<file path="src/rtl/pipe_hazard_ctrl.sv">
// Pipeline hazard controller: load-use bubbles, multi-cycle MDU stalls,
// branch flushes and data-memory freezes, with stall/flush performance counters.
module pipe_hazard_ctrl #(
  parameter int unsigned CNT_W = 16
) (
  input  logic             clk,
  input  logic             rst,
  input  logic [31:0]      inst_id,
  input  logic [4:0]       ex_rd,
  input  logic             ex_mem_read,
  input  logic             ex_mdu,
  input  logic             branch_taken,
  input  logic             mdu_done,
  input  logic             dmem_stall,
  input  logic             cnt_clr,
  output logic             pc_hold,
  output logic             ifid_hold,
  output logic             idex_hold,
  output logic             exmem_hold,
  output logic             ifid_flush,
  output logic             idex_flush,
  output logic             exmem_flush,
  output logic             mdu_start,
  output logic [CNT_W-1:0] stall_cnt,
  output logic [CNT_W-1:0] flush_cnt
);

  typedef enum logic {RUN, MDU_WAIT} state_t;

  state_t           r_state;
  state_t           w_next_state;
  logic             r_done_pending;
  logic             w_next_pending;
  logic             w_branch_flush;
  logic [CNT_W-1:0] r_stall_cnt;
  logic [CNT_W-1:0] r_flush_cnt;

  logic [6:0] w_opcode;
  logic [4:0] w_rs1;
  logic [4:0] w_rs2;
  logic       w_use_rs1;
  logic       w_use_rs2;
  logic       w_load_use;

  assign w_opcode = inst_id[6:0];
  assign w_rs1    = inst_id[19:15];
  assign w_rs2    = inst_id[24:20];

  // LUI, AUIPC and JAL carry no rs1; only R-type, stores and branches read rs2.
  assign w_use_rs1 = !((w_opcode == 7'b0110111) || (w_opcode == 7'b0010111) ||
                       (w_opcode == 7'b1101111));
  assign w_use_rs2 = (w_opcode == 7'b0110011) || (w_opcode == 7'b0100011) ||
                     (w_opcode == 7'b1100011);

  assign w_load_use = ex_mem_read && (ex_rd != '0) &&
                      ((w_use_rs1 && (ex_rd == w_rs1)) || (w_use_rs2 && (ex_rd == w_rs2)));

  always_comb begin
    pc_hold        = 1'b0;
    ifid_hold      = 1'b0;
    idex_hold      = 1'b0;
    exmem_hold     = 1'b0;
    ifid_flush     = 1'b0;
    idex_flush     = 1'b0;
    exmem_flush    = 1'b0;
    mdu_start      = 1'b0;
    w_branch_flush = 1'b0;
    w_next_state   = r_state;
    w_next_pending = r_done_pending;
    if (!rst) begin
      unique case (r_state)
        RUN: begin
          if (dmem_stall) begin
            pc_hold    = 1'b1;
            ifid_hold  = 1'b1;
            idex_hold  = 1'b1;
            exmem_hold = 1'b1;
          end else if (ex_mdu) begin
            mdu_start    = 1'b1;
            pc_hold      = 1'b1;
            ifid_hold    = 1'b1;
            idex_hold    = 1'b1;
            exmem_flush  = 1'b1;
            w_next_state = MDU_WAIT;
          end else if (branch_taken) begin
            ifid_flush     = 1'b1;
            idex_flush     = 1'b1;
            w_branch_flush = 1'b1;
          end else if (w_load_use) begin
            pc_hold    = 1'b1;
            ifid_hold  = 1'b1;
            idex_flush = 1'b1;
          end
        end
        MDU_WAIT: begin
          if ((mdu_done || r_done_pending) && !dmem_stall) begin
            w_next_state   = RUN;
            w_next_pending = 1'b0;
          end else if (dmem_stall) begin
            pc_hold    = 1'b1;
            ifid_hold  = 1'b1;
            idex_hold  = 1'b1;
            exmem_hold = 1'b1;
            if (mdu_done) w_next_pending = 1'b1;
          end else begin
            pc_hold     = 1'b1;
            ifid_hold   = 1'b1;
            idex_hold   = 1'b1;
            exmem_flush = 1'b1;
          end
        end
        default: w_next_state = RUN;
      endcase
    end
  end

  always_ff @(posedge clk or posedge rst) begin
    if (rst) begin
      r_state        <= RUN;
      r_done_pending <= 1'b0;
    end else begin
      r_state        <= w_next_state;
      r_done_pending <= w_next_pending;
    end
  end

  always_ff @(posedge clk or posedge rst) begin
    if (rst) begin
      r_stall_cnt <= '0;
      r_flush_cnt <= '0;
    end else if (cnt_clr) begin
      r_stall_cnt <= '0;
      r_flush_cnt <= '0;
    end else begin
      if (pc_hold && (r_stall_cnt != '1)) r_stall_cnt <= r_stall_cnt + 1'b1;
      if (w_branch_flush && (r_flush_cnt != '1)) r_flush_cnt <= r_flush_cnt + 1'b1;
    end
  end

  assign stall_cnt = r_stall_cnt;
  assign flush_cnt = r_flush_cnt;

endmodule

</file>
<file path="config.mk">
export PLATFORM = ihp-sg13g2
export DESIGN_NAME = pipe_hazard_ctrl
export DESIGN_NICKNAME = d
export VERILOG_FILES = /design/src/rtl/pipe_hazard_ctrl.sv
export SDC_FILE = /design/constraint.sdc
export NUM_CORES = 1
export LEC_CHECK = 0
export BUFFER_PORTS_ARGS = -buffer_cell sg13g2_buf_2
export CORE_MARGIN = 25
export CORE_UTILIZATION = 46
export DETAILED_ROUTE_END_ITERATION = 16
export PLACE_DENSITY = 0.78
export SLEW_MARGIN = 0
export SYNTH_ARGS = -nofsm -noshare
export SYNTH_HDL_FRONTEND = slang
export SYNTH_SLANG_ARGS = --single-unit
export TNS_END_PERCENT = 100
</file>
<file path="constraint.sdc">
create_clock -name clk -period 1.2 [get_ports clk]
set_input_delay 0.06 -clock clk [delete_from_list [all_inputs] [get_ports clk]]
set_output_delay 0.06 -clock clk [all_outputs]
set_load 0.01 [all_outputs]
</file>
==> results of run 1 <==
placed cells by master (no fill, tap or decap), types with 3 or more instances in the layout:
cell type / count
buf_2: 80
buf_1: 76
nor2_1: 24
dfrbpq_1: 21
inv_1: 17
o21ai_1: 14
a21oi_1: 14
nand4_1: 13
xor2_1: 13
nand3_1: 13
dfrbpq_2: 13
buf_4: 12
nor3_2: 10
xnor2_1: 10
and2_1: 8
nand2_2: 7
or3_1: 6
nor2b_1: 6
buf_8: 6
and4_1: 5
mux2_1: 5
nand2_1: 4
a21oi_2: 3
worst reg2reg max path, stage delays in order (launching register included):
cell and delay, ps:
dfrbpq_2 190, nand4_1 170, nor3_2 130, and4_2 220
nand2b_2 130, buf_1 100, nand2_2 40, o21ai_1 90
a21oi_1 100
stage by stage:
| step | hold WS [ps] | util (%) | instance area, um2 | setup WS (ps) | total power, mW |
|---|---|---|---|---|---|
| 2_1_floorplan | 155 | - | 3660 | -66.0 | 1.74 |
| 3_5_place_dp | 232 | 61.9 | 4750 | -113 | 1.86 |
| 4_1_cts | 32.2 | 66.2 | 5090 | -74.2 | 2.45 |
| 6_report | 47.6 | 69.5 | 5330 | -112 | 2.52 |
| 3_3_place_gp | 230 | 61.9 | 4750 | -96.7 | 1.86 |
| 5_1_grt | 20.4 | 69.5 | 5330 | -196 | 2.60 |
worst paths after layout:
path                             endpoint  slack, ps
max                          stall_cnt[6]       -110
min                        r_done_pending         50
max reg2reg                  stall_cnt[6]       -110
min reg2reg                r_done_pending        310
max in group asynchronous   flush_cnt[13]        680
min in group asynchronous         r_state        310
routing by layer:
layer   GRT usage [%]  vias up  wire, um
Metal1              -     1160         -
Metal2           16.6     1004      5460
Metal4          0.235        0       272
Metal5              0        -         0
Metal3           9.62       57      3990
power breakdown:
group | switching (mW) | internal, mW
clock | 0.283 | 0.299
combinational | 0.170 | 0.170
sequential | 0.0158 | 1.58
flip-flops by register name, indices dropped and copies added, names as in the netlist:
name            flops
r_state             1
flush_cnt          16
stall_cnt          16
r_done_pending      1
kinds of logic after synthesis:
kind of cell           after synthesis  synth area share, %
AND/OR/NAND/NOR                    111                 29.7
flip-flops                          34                 45.8
AO/OA/AOI/OAI                       33                 8.68
XOR/XNOR                            23                 9.18
buffers and inverters               20                 4.19
multiplexers                         5                 2.49
timing repair:
action / CTS / global route
endpoints found under the setup margin: 27 / 32
resized for setup: 10 / 28
pin swaps: 8 / 32
setup buffers: 16 / 19
cloned: 0 / 0
hold buffers: 1 / 0
endpoints found under the hold margin: 1 / 0
layout make-up:
class / count / area share (%)
Inverter: 13 / 1.53
Clock buffer: 10 / 2.59
Clock inverter: 6 / 0.612
Multi-Input combinational cell: 172 / 36.0
Timing Repair Buffer: 165 / 27.6
Sequential cell: 34 / 31.7
==> results.py, run 1 <==
metrics = {
    "clock_network": {
        "tritoncts": "built",
        "root_buffer": "buf_4",
        "htreeDepth": 3,
        "clkLatencyLatePin_ps": 220,
        "numCtsBuffers": 9,
        "path_clk_slew_ps": 40,
        "cts.sinks": 34,
        "clk_path_buf_depth": 2,
    },
    "die": {
        "initial_core_util_pct": 47.4,
        "die_w_um": 139,
        "core.rowCount": 23,
        "ios": 85,
        "coreArea_um2": 7680,
        "die_height_um": 139,
        "taps": 0,
        "die-area_um2": 19300,
    },
    "worst_hold_path": {
        "whs_path_depth": 3,
        "hold_path_class": "primary input to flip-flop",
        "hold_start": "mdu_done",
    },
    "synthesis": {
        "synth_common_cells": "dfrbpq_1 (34), nor2_1 (26), a21oi_1 (16), o21ai_1 (14)",
        "yosys_warnings": 1,
        "ys_types": 31,
        "syn_inst": 226,
        "synth_nets": 271,
        "synth_ff_type": "dfrbpq_1",
        "synth_most_common_cell": "dfrbpq_1",
        "seq_area_frac_synth_pct": 45.8,
        "synth_area_leaders": "dfrbpq_1 (46%), nor2_1 (5.2%), xor2_1 (5.2%)",
        "ys_seq_elements": 34,
        "netlist_area_um2": 3640,
        "synth.top_cell.area_share_pct": 45.8,
        "avgSynthCellArea_um2": 16.1,
        "synth_largest_area_cell": "dfrbpq_1",
    },
    "global_route": {
        "track_usage_pct": 6.40,
        "grt_pass1_vias": 2268,
        "antenna_found_initial": 0,
        "grt-ovfl-total": 0,
        "grt_max_degree": 9,
        "grt_pass1_wl_mm": 14.3,
    },
    "critical_path": {
        "critical_path_buf_inv_count": 1,
        "critPathArrivalTime_ps": 1400,
        "cp_slowest_stage_delay_ps": 220,
        "ff2ff_path_depth": 8,
        "cp.depth": 8,
        "critPathLaunchType": "flip-flop",
        "timing.rr.start": "stall_cnt[2]",
        "critPathSlowestCell": "and4_2",
        "crit_chain": "nand4_1 > nor3_2 > and4_2 > nand2b_2 > buf_1 > nand2_2 > o21ai_1 > a21oi_1",
        "crit_family": "simple AND/OR/NAND/NOR gates",
        "startpoint": "stall_cnt[2]",
        "path_class": "flip-flop to flip-flop",
        "path_max_fanout": 6,
        "crit_path_end_kind": "flip-flop",
        "required_ps": 1290,
    },
    "job": {
        "cap_viol_max_count": 0,
    },
    "place": {
        "gp_congestion": 0.563,
        "placedCellCount": 357,
        "dp_hpwl_mm": 7.01,
        "port_buffers": 69,
    },
    "power": {
        "powerDensity_nw_per_um2": 472,
        "leakagePower_nw": 180,
        "ir_drop_v": 0.00313,
    },
    "sta": {
        "rsz0062_at_grt": "yes",
        "hold_violations": 0,
        "fin_tns_setup_ps": -910,
        "finClkSkew_ps": 5.84,
        "drv_slew": 0,
        "finalSetupViolations": 25,
        "tightest_slew_ps": 214,
        "fin_crit_ps": 1310,
        "max_slew_margin_pct": 91.5,
        "drv_fanout": 0,
        "finalCritPeriodShare_pct": 109,
        "fin_ws_ps": -112,
        "fmax_ghz": 0.762,
    },
    "detailed_routing": {
        "drt_pass1_iterations": 4,
        "wl_per_cell_um": 24.3,
        "first_iter_violations": 151,
        "drc": 0,
        "num_vias": 2221,
        "final_antenna_net_count": 0,
        "drt-total-wl_mm": 9.73,
        "via_per_inst": 5.55,
    },
    "finish": {
        "final_nets": 440,
        "fin_cells": 400,
        "multi_input_area_um2": 1920,
        "antennaDiodeCount": 0,
        "fill_cells": 375,
        "area_delta_synth_final_pct": 46.6,
        "seq_area_um2": 1690,
        "drive_above_1_share_pct": 35.0,
    },
    "run_status": {
        "failed_checks": "setup timing",
        "outcome": "finished with violations",
    },
}
Power figures use the tool's default switching activity.
==> run 2: changes to the inputs <==
--- a/config.mk
+++ b/config.mk
@@ -14,4 +14,4 @@
 export SYNTH_ARGS = -nofsm -noshare
 export SYNTH_HDL_FRONTEND = slang
 export SYNTH_SLANG_ARGS = --single-unit
-export TNS_END_PERCENT = 100
+export TNS_END_PERCENT = 10
==> run 2 against run 1 <==
The flow still finishes with violations (setup timing). Die area unchanged. Non-clock buffer count fell by 21. Highest routed layer is now Metal5. Hold slack worse by 15 ps. Global-route usage decreased by 0.10 points. Largest power group unchanged. Sequential power is essentially flat.
==> results.py, run 2 (synthesized netlist as in run 1, its figures left out) <==
metrics = {
    "run_status": {
        "outcome": "finished with violations",
        "failed_checks": "setup timing",
    },
    "power": {
        "leakagePower_nw": 189,
        "powerDensity_nw_per_um2": 485,
        "ir_drop_v": 0.00377,
    },
    "detailed_routing": {
        "wl_per_cell_um": 23.9,
        "drt-total-wl_mm": 9.05,
        "wl_metal2_mm": 5.13,
        "first_iter_violations": 129,
        "metal4_length_um": 230,
        "drc": 0,
        "via_per_inst": 5.56,
        "num_vias": 2108,
        "top_layer_used": "Metal5",
        "final_antenna_net_count": 0,
        "drt_pass1_iterations": 4,
        "dr_wl_metal3_mm": 3.68,
    },
    "finish": {
        "fill_cells": 394,
        "final_common_cell": "buf_2",
        "final_nets": 419,
        "area_delta_synth_final_pct": 40.7,
        "multi_input_area_um2": 1870,
        "seq_area_um2": 1680,
        "layout_common_cells": "buf_2 (74), buf_1 (60), nor2_1 (25), dfrbpq_1 (25), inv_1 (17)",
        "drive_above_1_share_pct": 31.7,
        "stdcell_area_um2": 5120,
        "fin_util_pct": 66.7,
        "antennaDiodeCount": 0,
    },
    "sta": {
        "tightest_slew_ps": 219,
        "finalSetupViolations": 15,
        "finalCritPeriodShare_pct": 107,
        "drv_slew": 0,
        "drv_fanout": 0,
        "finClkSkew_ps": 8.39,
        "rsz0062_at_grt": "yes",
        "max_slew_margin_pct": 91.3,
        "hold_violations": 0,
        "fin_crit_ps": 1290,
        "fin_ws_ps": -87.4,
        "fmax_ghz": 0.777,
        "fin_tns_setup_ps": -564,
    },
    "clock_network": {
        "clkLatencyLatePin_ps": 230,
        "tritoncts": "built",
        "htreeDepth": 3,
        "clk_path_buf_depth": 2,
        "cts.sinks": 34,
        "numCtsBuffers": 9,
        "path_clk_slew_ps": 40,
        "root_buffer": "buf_4",
    },
    "critical_path": {
        "timing.rr.start": "stall_cnt[2]",
        "r2r_end": "stall_cnt[5]",
        "regToRegSetupSlack_ps": -90,
        "ff2ff_path_depth": 7,
        "required_ps": 1300,
        "path_max_fanout": 5,
        "critPathLaunchType": "flip-flop",
        "crit_path_end_kind": "flip-flop",
        "critPathArrivalTime_ps": 1390,
        "path_class": "flip-flop to flip-flop",
    },
    "place": {
        "dp_hpwl_mm": 7.02,
        "gp_congestion": 0.566,
        "port_buffers": 69,
        "postPlaceCellArea_um2": 4710,
    },
    "worst_hold_path": {
        "hold_end": "r_done_pending",
        "whs_path_depth": 3,
        "hold_path_class": "primary input to flip-flop",
        "hold_start": "mdu_done",
    },
    "global_route": {
        "grt-ovfl-total": 0,
        "grt_pass1_vias": 2149,
        "antenna_found_initial": 0,
        "grt_max_degree": 9,
        "grt_pass1_wl_mm": 13.8,
        "track_usage_pct": 6.30,
    },
    "die": {
        "ios": 85,
        "die_height_um": 139,
        "initial_core_util_pct": 47.4,
        "coreArea_um2": 7680,
        "taps": 0,
        "core.rowCount": 23,
        "die-area_um2": 19300,
        "die_w_um": 139,
    },
    "job": {
        "cap_viol_max_count": 0,
    },
}
run 2: changes by cell type in the layout (fill, tap and decap cells not counted), moves of 3 or more:
cell      change
nor3_1        +3
nand2_1       +6
buf_1        -16
dfrbpq_1      +4
nor3_2        -3
buf_2         -6
nand2_2       -6
dfrbpq_2      -4
run 2: worst max-delay path by stage:
stage,start,to,slack [ps],depth (start not counted)
global placement,ex_rd[1],stall_cnt[8],-70,10
CTS,stall_cnt[1],stall_cnt[11],-40,7
finish,stall_cnt[2],stall_cnt[5],-90,7
detailed placement,r_state,stall_cnt[0],-80,8
global route,stall_cnt[2],stall_cnt[11],-150,7
floorplan,stall_cnt[0],stall_cnt[5],-70,8
run 2: layout make-up:
class                           count  area share [%]
Clock buffer                       10            2.69
Clock inverter                      6           0.638
Inverter                           13            1.60
Multi-Input combinational cell    172            36.5
Sequential cell                    34            32.9
Timing Repair Buffer              144            25.7
run 2: what timing repair did:
action,CTS,global route
hold buffers,1,0
hold endpoints to repair,1,0
setup endpoints to repair,25,32
setup buffers,9,2
gates resized for setup,12,10
pin swaps,11,16
run 2: worst max-delay path, stage by stage, from the launching register on:
cell and delay [ps]:
dfrbpq_2 190, nand4_1 160, nor3_2 120, and4_2 240, nand2b_2 120, inv_4 60, or4_1 110, mux2_1 160
run 2: metrics by stage:
step	cells	setup WS, ps	power, mW	hold WS (ps)
6_report	379	-87.4	2.48	32.6
5_1_grt	379	-147	2.57	33.0
4_1_cts	377	-36.3	2.46	27.8
3_5_place_dp	351	-81.4	1.87	229
3_3_place_gp	351	-72.7	1.86	232
2_1_floorplan	226	-66.5	1.73	155
run 2: report_power, final:
group	switching (mW)	internal (mW)	total (mW)
registers	0.0136	1.58	1.59
logic	0.153	0.161	0.315
clock network	0.278	0.299	0.577
run 2: metal layers:
metal,track usage [%],up-vias
Metal1,-,1122
Metal4,0.0939,2
Metal2,16.9,947
Metal3,9.11,37
Metal5,0,-
==> run 3: changes to the inputs <==
--- a/config.mk
+++ b/config.mk
@@ -6,6 +6,7 @@
 export NUM_CORES = 1
 export LEC_CHECK = 0
 export BUFFER_PORTS_ARGS = -buffer_cell sg13g2_buf_2
+export CORE_ASPECT_RATIO = 0.6
 export CORE_MARGIN = 25
 export CORE_UTILIZATION = 46
 export DETAILED_ROUTE_END_ITERATION = 16
==> run 3 against run 2 <==
The run still ends with setup timing unresolved. Routed wire length down 1.7%. Critical path depth unchanged. Sequential share of layout area grew 1.0 points. Sequential power is essentially flat. Global-route usage fell by 0.064 points. Critical path type unchanged. Critical endpoint is now stall_cnt[10]. Highest routed layer is now Metal4.
==> results.py, run 3 (synthesized netlist as in run 1, its figures left out) <==
metrics = {
    "run_status": {
        "outcome": "finished with violations",
        "failed_checks": "setup timing",
    },
    "sta": {
        "drv_slew": 0,
        "finClkSkew_ps": 5.03,
        "hold_violations": 0,
        "tightest_slew_ps": 219,
        "fmax_ghz": 0.754,
        "max_slew_margin_pct": 91.3,
        "finalCritPeriodShare_pct": 111,
        "rsz0062_at_grt": "yes",
        "fin_crit_ps": 1330,
        "fin_ws_ps": -126,
        "drv_fanout": 0,
        "finalSetupViolations": 17,
        "fin_tns_setup_ps": -1190,
        "holdWs_ps": 41.3,
    },
    "critical_path": {
        "timing.rr.start": "stall_cnt[2]",
        "regToRegSetupSlack_ps": -130,
        "required_ps": 1300,
        "r2r_end": "stall_cnt[10]",
        "critPathLaunchType": "flip-flop",
        "ff2ff_path_depth": 7,
        "path_class": "flip-flop to flip-flop",
        "cp-endpoint": "stall_cnt[10]",
        "path_max_fanout": 6,
        "startpoint": "stall_cnt[2]",
        "crit_path_end_kind": "flip-flop",
        "critPathArrivalTime_ps": 1430,
    },
    "detailed_routing": {
        "drc": 0,
        "wl_metal2_mm": 4.99,
        "drt-total-wl_mm": 8.89,
        "via_per_inst": 5.37,
        "first_iter_violations": 80,
        "metal4_length_um": 65,
        "num_vias": 1993,
        "dr_wl_metal3_mm": 3.84,
        "wl_per_cell_um": 24.0,
        "drt_pass1_iterations": 4,
        "final_antenna_net_count": 0,
    },
    "place": {
        "dp_hpwl_mm": 7.34,
        "post-place-ws_ps": -122,
        "postPlaceCellArea_um2": 4660,
        "port_buffers": 69,
        "gp_congestion": 0.482,
        "placedCellCount": 346,
    },
    "power": {
        "leakagePower_nw": 176,
        "ir_drop_v": 0.0119,
        "power_mw": 2.46,
        "powerDensity_nw_per_um2": 496,
    },
    "finish": {
        "area_delta_synth_final_pct": 36.4,
        "antennaDiodeCount": 0,
        "stdcell_area_um2": 4960,
        "final_common_cell": "buf_2",
        "drive_above_1_share_pct": 29.4,
        "layout_common_cells": "buf_2 (72), buf_1 (60), dfrbpq_1 (25), nor2_1 (24), inv_1 (17)",
        "final_nets": 411,
        "fin_cells": 371,
        "seq_area_um2": 1680,
        "fill_cells": 386,
        "fin_util_pct": 67.6,
        "multi_input_area_um2": 1850,
    },
    "die": {
        "die_w_um": 165,
        "taps": 0,
        "ios": 85,
        "initial_core_util_pct": 49.6,
        "die-area_um2": 19600,
        "die_height_um": 119,
        "coreArea_um2": 7340,
        "core.rowCount": 17,
    },
    "clock_network": {
        "numCtsBuffers": 9,
        "clkLatencyLatePin_ps": 220,
        "root_buffer": "buf_4",
        "clk_path_buf_depth": 2,
        "path_clk_slew_ps": 40,
        "htreeDepth": 3,
        "tritoncts": "built",
        "cts.sinks": 34,
    },
    "global_route": {
        "antenna_found_initial": 0,
        "grt_max_degree": 9,
        "grt_pass1_vias": 2157,
        "grt_pass1_wl_mm": 13.7,
        "track_usage_pct": 6.24,
        "grt-ovfl-total": 0,
    },
    "job": {
        "cap_viol_max_count": 0,
    },
    "worst_hold_path": {
        "hold_path_class": "primary input to flip-flop",
    },
}
## run 3: worst min path at each step
stage / cells after the start / from / endpoint
2_1_floorplan: 1 / rst / exmem_hold
3_3_place_gp: 2 / cnt_clr / stall_cnt[1]
3_5_place_dp: 2 / cnt_clr / stall_cnt[1]
4_1_cts: 3 / mdu_done / r_done_pending
5_1_grt: 3 / mdu_done / r_done_pending
6_report: 3 / mdu_done / r_done_pending
## run 3: cell type report
| cell class | count | share of cell area (%) |
|---|---|---|
| clock buffers | 10 | 2.78 |
| clock inverters | 6 | 0.658 |
| inverters | 13 | 1.57 |
| multi-input cells | 172 | 37.2 |
| flip-flops and latches | 34 | 33.9 |
| repair buffers | 136 | 23.8 |
## run 3: worst max-delay path, cell delays in order (launching register included)
cell	delay [ps]
dfrbpq_2	190
nand4_1	170
nor3_2	160
and4_2	270
buf_1	90
nand3_1	100
or3_1	150
a21oi_1	70
## run 3: routing by layer
| metal | global-route usage, % | vias up | part of all wire [%] |
|---|---|---|---|
| Metal2 | 15.4 | 872 | 56 |
| Metal1 | - | 1103 | - |
| Metal5 | 0 | - | 0 |
| Metal4 | 0 | 0 | 0.73 |
| Metal3 | 10.1 | 18 | 43 |
## run 3: timing repair
item	CTS	global route
endpoints found under the setup margin	27	32
endpoints found under the hold margin	1	0
pin swaps	10	10
setup buffers	4	4
hold buffers	1	0
gates resized for setup	9	2
## run 3: power by group
group / total [mW] / switching [mW] / internal (mW)
logic: 0.296 / 0.152 / 0.144
registers: 1.59 / 0.0140 / 1.58
clock network: 0.574 / 0.275 / 0.299
